`src/rtl/mux_pkg.sv`:
```
// Shared definitions for the 4:1 mux select arbiter.
//   NUM_CH         number of arbitrated channels (A..D)
//   CH_A..CH_D     channel indices, also the mux select code for that channel
//   IDLE/GRANT     arbiter FSM state codes
//   ch_to_sel()    channel index -> {sel1, sel2}
package mux_pkg;

    localparam int NUM_CH = 4;

    localparam logic [1:0] CH_A = 2'd0;
    localparam logic [1:0] CH_B = 2'd1;
    localparam logic [1:0] CH_C = 2'd2;
    localparam logic [1:0] CH_D = 2'd3;

    localparam logic [0:0] IDLE  = 1'b0;
    localparam logic [0:0] GRANT = 1'b1;

    // The mux select code is the binary channel index; sel1 is the MSB.
    function automatic logic [1:0] ch_to_sel(input logic [1:0] idx);
        logic [1:0] sel;
        sel[1] = idx[1];
        sel[0] = idx[0];
        return sel;
    endfunction

endpackage

```
`src/rtl/mux_sel_arbiter_rr_pick.sv`:
```
// Combinational round-robin picker.
//   req   channel requests, bit0 = A
//   ptr   last granted channel; the search starts just after it
//   pick  first requesting channel among ptr+1, ptr+2, ptr+3, ptr+4 (mod 4)
//   any   at least one request is present (pick is meaningless otherwise)
module rr_pick
    import mux_pkg::*;
(
    input  logic [NUM_CH-1:0] req,
    input  logic [1:0]        ptr,
    output logic [1:0]        pick,
    output logic              any
);

    logic [1:0]        cand [NUM_CH];
    logic [NUM_CH-1:0] hit;

    // cand[gi] is the channel visited at search step gi; the last step
    // (gi = NUM_CH-1) wraps back to ptr itself, so the current owner is
    // only chosen again when nobody else is asking.
    generate
        for (genvar gi = 0; gi < NUM_CH; gi++) begin : g_cand
            assign cand[gi] = ptr + 2'(gi + 1);
            assign hit[gi]  = req[cand[gi]];
        end
    endgenerate

    // Walk from the lowest priority upward so the earliest hit wins.
    always_comb begin
        pick = ptr;
        for (int i = NUM_CH - 1; i >= 0; i--) begin
            if (hit[i]) begin
                pick = cand[i];
            end
        end
    end

    assign any = |req;

endmodule

```
`src/rtl/mux_sel_arbiter.sv`:
```
// Round-robin select generator for a 4:1 mux stage.
// Grants one of four requesting channels, holds the grant for DWELL
// accepted transfers (out_ready=1 cycles) or until the owner drops its
// request, then rotates without an idle bubble when others are waiting.
//   clk        rising-edge clock
//   rst        synchronous active-high reset
//   req        channel requests, bit0=A .. bit3=D
//   out_ready  downstream accepted the muxed sample this cycle
//   sel1/sel2  registered mux select (MSB/LSB) of the granted channel
//   grant      registered one-hot grant, 0 when idle
//   sel_valid  grant/select are valid
//   busy       arbiter is in the GRANT state
module mux_sel_arbiter
    import mux_pkg::*;
#(
    parameter int DWELL = 4,
    parameter int CNT_W = 3
) (
    input  logic              clk,
    input  logic              rst,
    input  logic [NUM_CH-1:0] req,
    input  logic              out_ready,
    output logic              sel1,
    output logic              sel2,
    output logic [NUM_CH-1:0] grant,
    output logic              sel_valid,
    output logic              busy
);

    logic [0:0]        state_reg, state_next;
    logic [1:0]        ptr_reg, ptr_next;
    logic [CNT_W-1:0]  cnt_reg, cnt_next;
    logic [NUM_CH-1:0] grant_reg, grant_next;
    logic [1:0]        sel_reg, sel_next;
    logic              valid_reg, valid_next;
    logic              busy_reg, busy_next;

    logic [1:0]        pick;
    logic              any;
    logic [NUM_CH-1:0] pick_onehot;
    logic              cnt_last;
    logic              release_now;

    rr_pick u_rr_pick (
        .req  (req),
        .ptr  (ptr_reg),
        .pick (pick),
        .any  (any)
    );

    generate
        for (genvar gi = 0; gi < NUM_CH; gi++) begin : g_onehot
            assign pick_onehot[gi] = (pick == 2'(gi));
        end
    endgenerate

    // ptr_reg always holds the current owner while in GRANT, so it doubles
    // as the index of the granted request bit.
    assign cnt_last    = (cnt_reg == CNT_W'(DWELL - 1));
    assign release_now = !req[ptr_reg] || (out_ready && cnt_last);

    always_comb begin
        state_next = state_reg;
        ptr_next   = ptr_reg;
        cnt_next   = cnt_reg;
        grant_next = grant_reg;
        sel_next   = sel_reg;
        valid_next = valid_reg;
        busy_next  = busy_reg;

        if (state_reg == IDLE) begin
            if (any) begin
                state_next = GRANT;
                ptr_next   = pick;
                cnt_next   = '0;
                grant_next = pick_onehot;
                sel_next   = ch_to_sel(pick);
                valid_next = 1'b1;
                busy_next  = 1'b1;
            end
        end else begin
            if (release_now) begin
                if (any) begin
                    // Back-to-back regrant; may land on the same channel,
                    // in which case only the dwell count restarts.
                    ptr_next   = pick;
                    cnt_next   = '0;
                    grant_next = pick_onehot;
                    sel_next   = ch_to_sel(pick);
                end else begin
                    state_next = IDLE;
                    cnt_next   = '0;
                    grant_next = '0;
                    sel_next   = '0;
                    valid_next = 1'b0;
                    busy_next  = 1'b0;
                end
            end else if (out_ready) begin
                cnt_next = cnt_reg + CNT_W'(1);
            end
        end
    end

    always_ff @(posedge clk) begin
        if (rst) begin
            state_reg <= IDLE;
            ptr_reg   <= CH_D;
            cnt_reg   <= '0;
            grant_reg <= '0;
            sel_reg   <= '0;
            valid_reg <= 1'b0;
            busy_reg  <= 1'b0;
        end else begin
            state_reg <= state_next;
            ptr_reg   <= ptr_next;
            cnt_reg   <= cnt_next;
            grant_reg <= grant_next;
            sel_reg   <= sel_next;
            valid_reg <= valid_next;
            busy_reg  <= busy_next;
        end
    end

    assign sel1      = sel_reg[1];
    assign sel2      = sel_reg[0];
    assign grant     = grant_reg;
    assign sel_valid = valid_reg;
    assign busy      = busy_reg;

endmodule
```
`config.mk`:
```
export PLATFORM = ihp-sg13g2
export DESIGN_NAME = mux_sel_arbiter
export DESIGN_NICKNAME = d
export VERILOG_FILES = /design/src/rtl/mux_pkg.sv /design/src/rtl/mux_sel_arbiter_rr_pick.sv /design/src/rtl/mux_sel_arbiter.sv
export SDC_FILE = /design/constraint.sdc
export NUM_CORES = 1
export LEC_CHECK = 0
export ABC_AREA = 1
export BUFFER_PORTS_ARGS = -buffer_cell sg13g2_buf_2
export CAP_MARGIN = 20
export CORE_AREA = 20 20 83 86
export CTS_BUF_LIST = sg13g2_buf_2 sg13g2_buf_4 sg13g2_buf_8
export DETAILED_ROUTE_END_ITERATION = 7
export DIE_AREA = 0 0 103 106
export GPL_ROUTABILITY_DRIVEN = 0
export SKIP_LAST_GASP = 1
export SYNTH_ARGS = -nofsm -noshare
export SYNTH_HDL_FRONTEND = slang
export SYNTH_SLANG_ARGS = --single-unit
```
`constraint.sdc`:
```
create_clock -name clk -period 1.33 [get_ports clk]
set_clock_uncertainty 0.15 [all_clocks]
set_input_delay 0.133 -clock clk [delete_from_list [all_inputs] [get_ports clk]]
set_output_delay 0.133 -clock clk [all_outputs]
set_load 0.01 [all_outputs]
```
### Word-level counts from Yosys, hierarchy flattened

Cells that the tools add are included.

* output and inout bits: 8
* word-level logic and storage cells: 63
* bits in registers: 13
* bits of input ports: 7

* $lt $le $gt $ge: 4
* multiplexer cells: 33
* add/subtract/negate cells: 4
* reduce and logical (&&, ||, !) cells: 9
* equality and inequality tests: 7

Operators by type and width (count)
* 2-bit two-way mux: 10
* 4-bit two-way mux: 4
* 2-bit by 3-bit less-than comparator with 1-bit output, second input constant: 4
* 3-bit two-way mux: 4
* 1-bit two-way mux: 11
* 1-bit binary-select mux with 2-bit select: 4
* 2-bit adder, second input constant: 2
* 2-bit == test, second input constant: 2
* 2-bit AND reduction: 2
* 4-bit OR reduction: 1
* 3-bit by 1-bit adder with 3-bit output, second input constant: 1
* 3-bit by 2-bit == test with 1-bit output, second input constant: 1
* 3-bit by 2-bit != test with 1-bit output, second input constant: 1
* 3-bit AND reduction: 1
* 2-bit by 1-bit adder with 2-bit output, second input constant: 1
* 2-bit by 1-bit == test with 1-bit output, second input constant: 1
* 2-bit logical NOT: 1
* 2-bit by 1-bit != test with 1-bit output, second input constant: 1
* 2-bit != test, second input constant: 1
* 2-bit nonzero test: 1
* 1-bit logical AND: 1
* 1-bit logical NOT: 1
* 1-bit logical OR: 1

### Depth between registers and ports, before layout

Gate-level depths: netlist (run 1).

* depth after elaboration: 10
* gate-level depth with buffers: 12
* gate-level depth less buffers: 11

### By module

From an unflattened synthesis (run 1), not the netlist that was laid out.

* cell total of the unflattened synthesis: 123
* area, all modules: 1603.9 um2

Modules (own cells, without submodules)
* mux_sel_arbiter: cells an instance 86, area each 1242.9 um2, sequential area each 636.9 um2, instances 1
* rr_pick: cells an instance 37, area each 361.1 um2, sequential area each 0.0 um2, instances 1

### Worst setup path after synthesis (run 1)

No wires, ideal clock.

* kind: reg-to-reg
* start: register ptr_reg[0]
* end: register grant_reg[3], in the netlist grant[3]
* cell stages (with the launch flop): 12
* period minus slack after synthesis: 1061 ps
* arrival: 782 ps
* path slack: 269 ps
* cell sequence: dfrbpq_1 > buf_16 > inv_8 > nand2_2 > nand2_2 > nand2_2 > nand2_2 > nand2_2 > nand2_2 > nor3_2 > nand2_1 > o21ai_1

* cells in the longest elaborated chain, start to end: 10
* elaborated cells on any way between the ends: 23
* classes of those cells: add/sub (3); eq/ne (2); mux (15); reduce/logical (3)

RTL lines
* start, declared: line mux_sel_arbiter.sv:31 `logic [1:0] ptr_reg, ptr_next;`
* start signal, assigned: line mux_sel_arbiter.sv:115 `ptr_reg <= ptr_next;`
* 2-bit adder: line mux_sel_arbiter_rr_pick.sv:23 `assign cand[gi] = ptr + 2'(gi + 1);`
* 1-bit binary-select mux with 2-bit select: line mux_sel_arbiter_rr_pick.sv:24 `assign hit[gi] = req[cand[gi]];`
* 1-bit two-way mux (implied by the code): line mux_sel_arbiter_rr_pick.sv:24
* 2-bit two-way mux (3 in a row): line mux_sel_arbiter_rr_pick.sv:32 `if (hit[i]) begin`
* 2-bit == test: line mux_sel_arbiter.sv:53 `assign pick_onehot[gi] = (pick == 2'(gi));`
* 4-bit two-way mux: line mux_sel_arbiter.sv:83 `if (any) begin`
* 4-bit two-way mux: line mux_sel_arbiter.sv:82 `if (release_now) begin`
* 4-bit two-way mux: line mux_sel_arbiter.sv:71 `if (state_reg == IDLE) begin`
* end signal, assigned: line mux_sel_arbiter.sv:117 `grant_reg <= grant_next;`
* end, declared: line mux_sel_arbiter.sv:33 `logic [NUM_CH-1:0] grant_reg, grant_next;`

Parallel ways exist; a longest one is shown, timed or not. The select of a mux whose other input is x is not followed.
A chain may end at the register's enable or synchronous reset.

### Worst setup path in the final report (run 1)

* start: register ptr_reg[0]
* end: register grant_reg[2], in the netlist grant[2]

The elaborated chain is that of the path after synthesis.

==> metrics.csv, run 1 <==
metric,value,unit
yosysMostFrequentCell,nand2_1,
fp-row-count,16,
top_level_ports,15,
syn_inst,109,
core_area,3770,um^2
power.density,798,nW/um^2
die_h,106,um
cts_setup_buffers,0,
grtUsagemetal3,4.84,%
die_x,103,um
largest_reg_flops,4,
finalWorstSetupSlack,112,ps
die_area,10900,um^2
cp_max_fo,8,
root_buffer,buf_2,
cts.reportedPaths.clkPinSlew,80,ps
placed_area,1670,um^2
p_int,915,uW
overflow,0,
grtUsagemetal2,9.06,%
setup_viol,0,
ys_top_cells_by_count,"27 x nand2_1, 15 x nand2_2, 13 x dfrbpq_1, 12 x inv_1",
endpoint_kind,register,
hold_path_depth,3,
crit_chain,"nand2_1, inv_1, nor2_1, nand2_1, nand3_1, nand3_1, nand2_2, inv_2, nand2_1, nand2_1",
cts-htree-levels,1,
grt_pass1_wl,3.98,mm
instances_no_fill,139,
cpPeakStageDelay,280,ps
antenna_found_initial,0,
num_vias,686,
hp-class,input port to register,
synth_top_flop_cell,dfrbpq_1,
p_leak,133,nW
wl_per_cell,17.7,um
taps,0,
wirelength_metal2,1.46,mm
worst_pin_slew,155,ps
use_metal4,0,%
startpoint_type,register,
netSwitchingPower,455,uW
ys_seq_elements,13,
layout.nets,147,
yosys_warnings,1,
ys_seq_area_share,42.5,%
switching_share,33.2,%
cts_buffer_depth,2,
top_usage_layer,Metal2,
setup_tns,0,ps
drtAntennaViolNets,0,
diodes,0,
track_usage,3.31,%
grt_max_degree,9,
synth_area_leaders,"dfrbpq_1 43%, nand2_1 13%, nand2_2 11%",
path_common_cell,nand2_1,
crit_type,register to register,
dpl.cell_count,134,
power,1.37,mW
finalHoldViolCount,0,
post-place-ws,79.6,ps
synthDistinctLibCells,20,
ir_drop,4590,uV
drv_fanout,0,
clock_power_share,9.6,%
multiInputGateArea,699,um^2
critical-path-slowest-cell,dfrbpq_2,
grt_pass1_vias,674,
maxSlewViolCount,0,
num-fill-cells,249,
drc_errors,0,
synth_top_area_share,42.5,%
avgSynthCellArea,13.7,um^2
required,1240,ps
rsz0062_at_grt,no,
clock_latency,180,ps
dp_hpwl,2.07,mm
yosysTopAreaCell,dfrbpq_1,
finalCriticalPeriod,1220,ps
port_buffers,14,
layout-drive-gt1-share,27.3,%
cp.arrival,1130,ps
drt-vias-per-instance,4.94,
final_area,1720,um^2
fmax,821,MHz
start_util,39.7,%
cts_inserted_buffers,3,
numClockSinks,13,
wl_metal3,964,um
seq_area,639,um^2
wl_metal4,40,um
area_growth,14.7,%
power_frac_comb,36.9,%
relSlewSlack,93.8,%
maxCapViolCount,0,
seqPwrFrac,53.5,%
routed_wl,2.47,mm
synth_area,1500,um^2
dr.pass1.iters,4,
drt_iter0_markers,20,
fin_crit_sh,91.6,%
outcome,"complete, no violations",
cts_tree,done,
r2r_cells,10,
[cell families after synthesis]
kind of cell | Yosys count | share of synthesized area, %
flops | 13 | 42.5
xor+xnor | 1 | 0.970
buf+inv | 17 | 10.3
simple gates | 60 | 35.2
other cells | 1 | 0.485
compound gates | 17 | 10.5
[power groups by stage]
stage | Combinational (mW) | Clock (mW) | Sequential (mW)
final | 0.506 | 0.131 | 0.733
after detailed placement | 0.502 | 0 | 0.746
after global placement | 0.490 | 0 | 0.741
after global routing | 0.560 | 0.146 | 0.744
after CTS | 0.509 | 0.134 | 0.734
after floorplan | 0.410 | 0 | 0.736
[cell type report]
| cell class | count | area share (%) |
|---|---|---|
| clock inverter | 1 | 0.317 |
| inverter | 15 | 5.92 |
| timing repair buffer | 16 | 8.77 |
| sequential | 13 | 37.2 |
| clock buffer | 3 | 1.59 |
| multi-input combinational | 78 | 40.7 |
| tie | 13 | 5.50 |
[timing repair]
item,in CTS,in global routing
hold buffers,1,0
setup endpoints to repair,0,9
hold endpoints to repair,2,0
resized for setup,0,1
[per-layer routing]
metal / vias to the layer above / part of all wire, %
Metal1: 398 / -
Metal4: 0 / 1.6
Metal2: 280 / 59
Metal3: 8 / 39
Metal5: - / 0
[path summary, 6_finish.rpt]
path / endpoint / from / slack, ps
worst max-delay path: grant[2] / ptr_reg[0] / 110
worst min-delay path: state_reg / req[2] / 80
worst max register to register: grant[2] / ptr_reg[0] / 110
worst min register to register: grant[0] / grant[0] / 150
[critical path, delay by kind of cell (launching register included)]
family                 cells  cell delay [ps]
buffers and inverters      2              110
and+or+nand+nor            8              570
DFF                        1              280
[cells in the final DEF (no fill, tap or decap), drive strengths merged]
master / n
nor3: 1
inv: 16
a21oi: 7
o21ai: 9
xnor2: 1
a21o: 1
dfrbpq: 13
tiehi: 13
nand2b: 1
nor4: 1
dlygate4sd3: 1
nor2: 9
and2: 1
nand2: 42
buf: 18
nand3: 5
[stage by stage]
| stage | util (%) | hold slack (ps) |
|---|---|---|
| final | 45.5 | 82.9 |
| after global routing | 45.5 | 102 |
| after CTS | 45.4 | 78.1 |
| after detailed placement | 44.1 | 139 |
| after global placement | 44.1 | 134 |
| after floorplan | - | 35.7 |
Note: power is estimated with default switching activity, not from simulation.
==> run 2, diff against run 1 <==
--- a/config.mk
+++ b/config.mk
@@ -6,7 +6,7 @@
 export NUM_CORES = 1
 export LEC_CHECK = 0
 export ABC_AREA = 1
-export BUFFER_PORTS_ARGS = -buffer_cell sg13g2_buf_2
+export BUFFER_PORTS_ARGS = -buffer_cell sg13g2_buf_4
 export CAP_MARGIN = 20
 export CORE_AREA = 20 20 83 86
 export CTS_BUF_LIST = sg13g2_buf_2 sg13g2_buf_4 sg13g2_buf_8
==> run 2 against run 1 <==
  * Clock-buffer cell count unchanged
  * Core utilization up 2.1 points
  * Total power up 2.4%
  * Register-to-register slack better by 40 ps
  * Hold slack worse by 7.3 ps
  * Die area unchanged
  * Combinational power up 5.3%
  * Sequential cell count unchanged
  * Via count up 4.7%
  * Maximum frequency up 3.4%
  * Non-clock buffer count unchanged
==> metrics.csv, run 2 (synthesis gave the netlist of run 1 again) <==
metric,value,unit,change
cts_inserted_buffers,3,,unchanged
antenna_found_initial,0,,unchanged
core_area,3770,um^2,unchanged
wl_metal3,1.04,mm,+7.7%
die_x,103,um,unchanged
p_leak,130,nW,-2.4%
r2r_cells,8,,-2
grt_max_degree,9,,unchanged
setup_tns,0,ps,unchanged
hold_end,state_reg,,
required,1230,ps,about the same
cts-htree-levels,1,,unchanged
seq_area,640,um^2,+0.28%
die_area,10900,um^2,unchanged
relSlewSlack,93.3,%,-0.52 points
dr.pass1.iters,4,,unchanged
wl_metal4,52,um,+30%
overflow,0,,unchanged
timing.rr.start,cnt_reg[0],,
top_level_ports,15,,unchanged
endpoint_kind,register,,
dpl.cell_count,134,,unchanged
die_h,106,um,unchanged
hold_path_depth,3,,unchanged
fin_crit_sh,88.5,%,-3.0 points
fp-row-count,16,,unchanged
taps,0,,unchanged
finalCriticalPeriod,1180,ps,-40.5 ps
dp_hpwl,2.15,mm,+4.1%
finalHoldViolCount,0,,unchanged
cts_tree,done,,
drc_errors,0,,unchanged
finalWorstSetupSlack,153,ps,+40.4 ps
cts_buffer_depth,2,,unchanged
drt_iter0_markers,38,,+90%
instances_no_fill,139,,unchanged
clock_latency,180,ps,about the same
fmax,849,MHz,+3.4%
port_buffers,14,,unchanged
drtAntennaViolNets,0,,unchanged
largest_reg_flops,4,,unchanged
routed_wl,2.56,mm,+3.9%
track_usage,3.75,%,+0.43 points
setup_viol,0,,unchanged
final_cell_mix,"27 x nand2_1, 15 x nand2_2, 14 x buf_4, 13 x inv_1, 13 x tiehi",,
hp-class,input port to register,,
ir_drop,4820,uV,+4.8%
start_util,39.7,%,unchanged
layout-drive-gt1-share,28.1,%,+0.72 points
crit_type,register to register,,
grt_pass1_vias,731,,+8.5%
maxCapViolCount,0,,unchanged
routed.top_layer,Metal4,,
outcome,"complete, no violations",,
cp_max_fo,4,,-4
cts.reportedPaths.clkPinSlew,80,ps,about the same
num-fill-cells,244,,-2.0%
power.density,782,nW/um^2,-2.0%
cpPeakStageDelay,230,ps,-50 ps
startpoint_type,register,,
multiInputGateArea,699,um^2,unchanged
diodes,0,,unchanged
grt_pass1_wl,4.39,mm,+10%
rsz0062_at_grt,no,,
root_buffer,buf_2,,
rrSetupSlack,150,ps,+40 ps
worst_pin_slew,168,ps,+13.0 ps
cts_setup_buffers,0,,unchanged
drt-vias-per-instance,5.17,,+4.7%
final_common_cell,nand2_1,,
wl_per_cell,18.4,um,+3.9%
numClockSinks,13,,unchanged
area_growth,19.9,%,
maxSlewViolCount,0,,unchanged
min-delay-start,req[2],,
cp.arrival,1080,ps,-50 ps
critical-path-slowest-cell,dfrbpq_2,,
path_common_cell,nand2_2,,
crit_chain,"nand2_2, nor2_1, a21oi_1, nand2_2, nand2_2, nor3_2, nand2_1, o21ai_1",,
regToRegEndpoint,grant[3],,
drv_fanout,0,,unchanged
num_vias,718,,+4.7%
wirelength_metal2,1.47,mm,+0.68%
layout.nets,147,,unchanged
post-place-ws,93.4,ps,+13.8 ps
-- run 2: cell count changes in the layout (fill, tap and decap cells not counted) --
cell | before | now
buf_2 | 17 | 3
buf_4 | 0 | 14
dfrbpq_1 | 12 | 11
dfrbpq_2 | 1 | 2
-- run 2: metal layers --
layer   up-vias  global-route usage, %
Metal5        -                      0
Metal4        0                      0
Metal3       10                   5.63
Metal2      308                   10.0
Metal1      400                      -
-- run 2: worst max-delay path, delay by kind of cell, from the launching register on --
kind               cells  cell delay (ps)
AOI/OAI and AO/OA      2              140
DFF                    1              230
and+or+nand+nor        6              530
-- run 2: how the worst max path moves through the flow --
stage               slack [ps]  startpoint  cells past startpoint          to
floorplan                  270  ptr_reg[0]                     11    grant[3]
global placement           120  ptr_reg[0]                     10  cnt_reg[1]
detailed placement          90  ptr_reg[0]                     10  cnt_reg[1]
CTS                         60  ptr_reg[0]                     10  cnt_reg[1]
global route                20  ptr_reg[0]                     10  sel_reg[0]
finish                     150  cnt_reg[0]                      8    grant[3]
-- run 2: metrics by stage --
stage	hold WS, ps	total power [mW]	util (%)	area, um^2
2_1_floorplan	35.7	1.15	-	1580
3_3_place_gp	133	1.27	46.2	1740
3_5_place_dp	140	1.29	46.2	1740
4_1_cts	78.2	1.42	47.5	1790
5_1_grt	80.6	1.51	47.5	1790
6_report	75.6	1.40	47.5	1790
-- run 2: power by group --
part           switching (mW)  internal [mW]
logic                   0.302          0.231
clock network          0.0841         0.0478
registers              0.0656          0.673
-- run 2: area by class of cell --
class                      count  area share [%]
timing repair buffer          16            12.6
tie                           13            5.26
clock inverter                 1           0.303
inverter                      15            5.66
clock buffer                   3            1.52
multi-input combinational     78            38.9
sequential                    13            35.7
-- run 2: timing repair --
item / in CTS / in global routing
hold buffers: 1 / 0
setup endpoints to repair: 0 / 11
endpoints found under the hold margin: 3 / 0
resized for setup: 0 / 2
==> run 3, diff against run 2 <==
--- a/config.mk
+++ b/config.mk
@@ -8,10 +8,10 @@
 export ABC_AREA = 1
 export BUFFER_PORTS_ARGS = -buffer_cell sg13g2_buf_4
 export CAP_MARGIN = 20
-export CORE_AREA = 20 20 83 86
+export CORE_MARGIN = 20
+export CORE_UTILIZATION = 30
 export CTS_BUF_LIST = sg13g2_buf_2 sg13g2_buf_4 sg13g2_buf_8
 export DETAILED_ROUTE_END_ITERATION = 7
-export DIE_AREA = 0 0 103 106
 export GPL_ROUTABILITY_DRIVEN = 0
 export SKIP_LAST_GASP = 1
 export SYNTH_ARGS = -nofsm -noshare
==> constraint.sdc (replaced) <==
create_clock -name clk -period 1.46 [get_ports clk]
set_clock_uncertainty 0.15 [all_clocks]
set_input_delay 0.146 -clock clk [delete_from_list [all_inputs] [get_ports clk]]
set_output_delay 0.146 -clock clk [all_outputs]
set_load 0.01 [all_outputs]
==> run 3 against run 2 <==
  * Wire length fell by 5.4%
  * Combinational power down 8.6%
  * Die area up 12%
  * Total power down 6.5%
  * Clock-buffer cell count did not move
  * First-iteration DRC count is 26% lower
  * Sequential share of layout area is 0.45 points lower
  * Sequential cell count unchanged
  * Critical path depth grew 1
  * Global-route usage is 0.63 points lower
  * Setup slack improved by 55 ps
  * Cell area grew 0.71%
  * Critical endpoint is now grant[0]
  * Highest routed layer unchanged
==> metrics.csv, run 3 (synthesis gave the netlist of run 1 again) <==
metric,value,unit,change
wl_per_cell,17.4,um,-5.4%
hold_path_depth,3,,unchanged
cts_setup_buffers,0,,unchanged
wl_metal3,1.01,mm,-2.3%
rsz0062_at_grt,no,,
die_h,111,um,+4.4%
hold_end,state_reg,,
required,1370,ps,+140 ps
track_usage,3.12,%,-0.63 points
finalWorstSetupSlack,207,ps,+54.7 ps
port_buffers,14,,unchanged
cts.reportedPaths.clkPinSlew,50,ps,-30 ps
largest_reg_flops,4,,unchanged
fp-row-count,17,,+1
dp_hpwl,2.06,mm,-4.5%
cpPeakStageDelay,320,ps,+90 ps
rrSetupSlack,210,ps,+50 ps
crit_chain,"xnor2_1, nand2_1, nand2_2, nand2_1, nand2_1, nand2_2, inv_2, nand2_1, nand2_1",,
instances_no_fill,139,,unchanged
die_area,12200,um^2,+12%
top_level_ports,15,,unchanged
cp.arrival,1160,ps,+80 ps
drc_errors,0,,unchanged
power.density,726,nW/um^2,-7.2%
fmax,798,MHz,-6.0%
finalHoldViolCount,0,,unchanged
grt_pass1_vias,725,,-0.82%
r2r_cells,9,,+1
cts_inserted_buffers,3,,unchanged
core_area,4500,um^2,+19%
timing.rr.start,ptr_reg[0],,
grt_max_degree,9,,unchanged
numClockSinks,13,,unchanged
finalCriticalPeriod,1250,ps,+75.3 ps
fin_util,40.1,%,-7.4 points
layout-drive-gt1-share,26.6,%,-1.4 points
fin_crit_sh,85.8,%,-2.7 points
final_common_cell,nand2_1,,
drv_fanout,0,,unchanged
diodes,0,,unchanged
cts_tree,done,,
hp-class,input port to register,,
endpoint_kind,register,,
antenna_found_initial,0,,unchanged
root_buffer,buf_4,,
setup_viol,0,,unchanged
grt_pass1_wl,4.28,mm,-2.5%
clock_latency,170,ps,about the same
worst_pin_slew,229,ps,+60.7 ps
min-delay-start,req[2],,
taps,0,,unchanged
startpoint_type,register,,
start_util,33.2,%,-6.4 points
die_x,111,um,+7.4%
path_buf_inv,1,,+1
layout.nets,147,,unchanged
num_vias,693,,-3.5%
p_leak,175,nW,+35%
maxSlewViolCount,0,,unchanged
wl_metal4,37,um,-29%
ir_drop,6050,uV,+26%
drtAntennaViolNets,0,,unchanged
maxCapViolCount,0,,unchanged
area_growth,20.7,%,
path_common_cell,nand2_1,,
relSlewSlack,90.9,%,-2.4 points
drt-vias-per-instance,4.99,,-3.5%
wirelength_metal2,1.37,mm,-6.8%
outcome,"complete, no violations",,
dr.pass1.iters,4,,unchanged
regToRegEndpoint,grant[0],,
cp_max_fo,8,,+4
cts_buffer_depth,2,,unchanged
setup_tns,0,ps,unchanged
overflow,0,,unchanged
routed_wl,2.42,mm,-5.4%
drt_iter0_markers,28,,-26%
cts_resized,0,,unchanged
final_cell_mix,"27 x nand2_1, 17 x buf_4, 15 x nand2_2",,
crit_type,register to register,,
post-place-ws,210,ps,+117 ps
power,1.31,mW,-6.5%
path_delay_family,simple AND/OR/NAND/NOR gates,,
critical-path-slowest-cell,dfrbpq_1,,
dpl.cell_count,134,,unchanged
cts-htree-levels,1,,unchanged
run 3: cell types whose count changed in the layout (fill, tap and decap cells not counted):
cell,delta
dfrbpq_1,+2
dfrbpq_2,-2
buf_4,+3
buf_2,-3
run 3: worst max-delay path by stage:
stage	start	depth (start not counted)	slack [ps]	endpoint
3_5_place_dp	ptr_reg[0]	8	210	sel_reg[0]
6_report	ptr_reg[0]	9	210	grant[0]
4_1_cts	ptr_reg[0]	8	190	sel_reg[0]
3_3_place_gp	ptr_reg[0]	10	250	cnt_reg[1]
2_1_floorplan	ptr_reg[0]	11	400	grant[3]
5_1_grt	ptr_reg[0]	10	60	sel_reg[0]
run 3: per-stage QoR:
stage / instance area, um^2 / hold slack, ps
after floorplan: 1580 / 48.7
after global placement: 1740 / 133
after detailed placement: 1740 / 140
after CTS: 1810 / 101
after global routing: 1810 / 124
final: 1810 / 99.3
run 3: metal layers:
metal	track usage (%)	share of wire, %	vias up
Metal1	-	-	399
Metal2	8.14	57	288
Metal3	4.78	42	6
Metal4	0	1.5	0
Metal5	0	0	-
run 3: tightest hold or removal path: cells and delay by family:
kind	cells	cell delay (ps)
simple gates	2	120
buf+inv	1	70
run 3: layout make-up:
class / count / area, um^2
Multi-Input combinational cell: 78 / 699
Clock inverter: 1 / 5.44
Fill cell: 300 / 2700
Tie cell: 13 / 94.3
Clock buffer: 3 / 43.5
Inverter: 15 / 102
Sequential cell: 13 / 637
Timing Repair Buffer: 16 / 227
run 3: timing repair:
| item | 4_1_cts | 5_1_grt |
|---|---|---|
| hold buffers | 1 | 0 |
| hold endpoints to repair | 2 | 0 |
| endpoints found under the setup margin | 0 | 0 |
run 3: report_power, final:
part | switching (mW) | internal [mW]
Clock | 0.0734 | 0.0778
Sequential | 0.0593 | 0.614
Combinational | 0.276 | 0.212
Total | 0.409 | 0.904
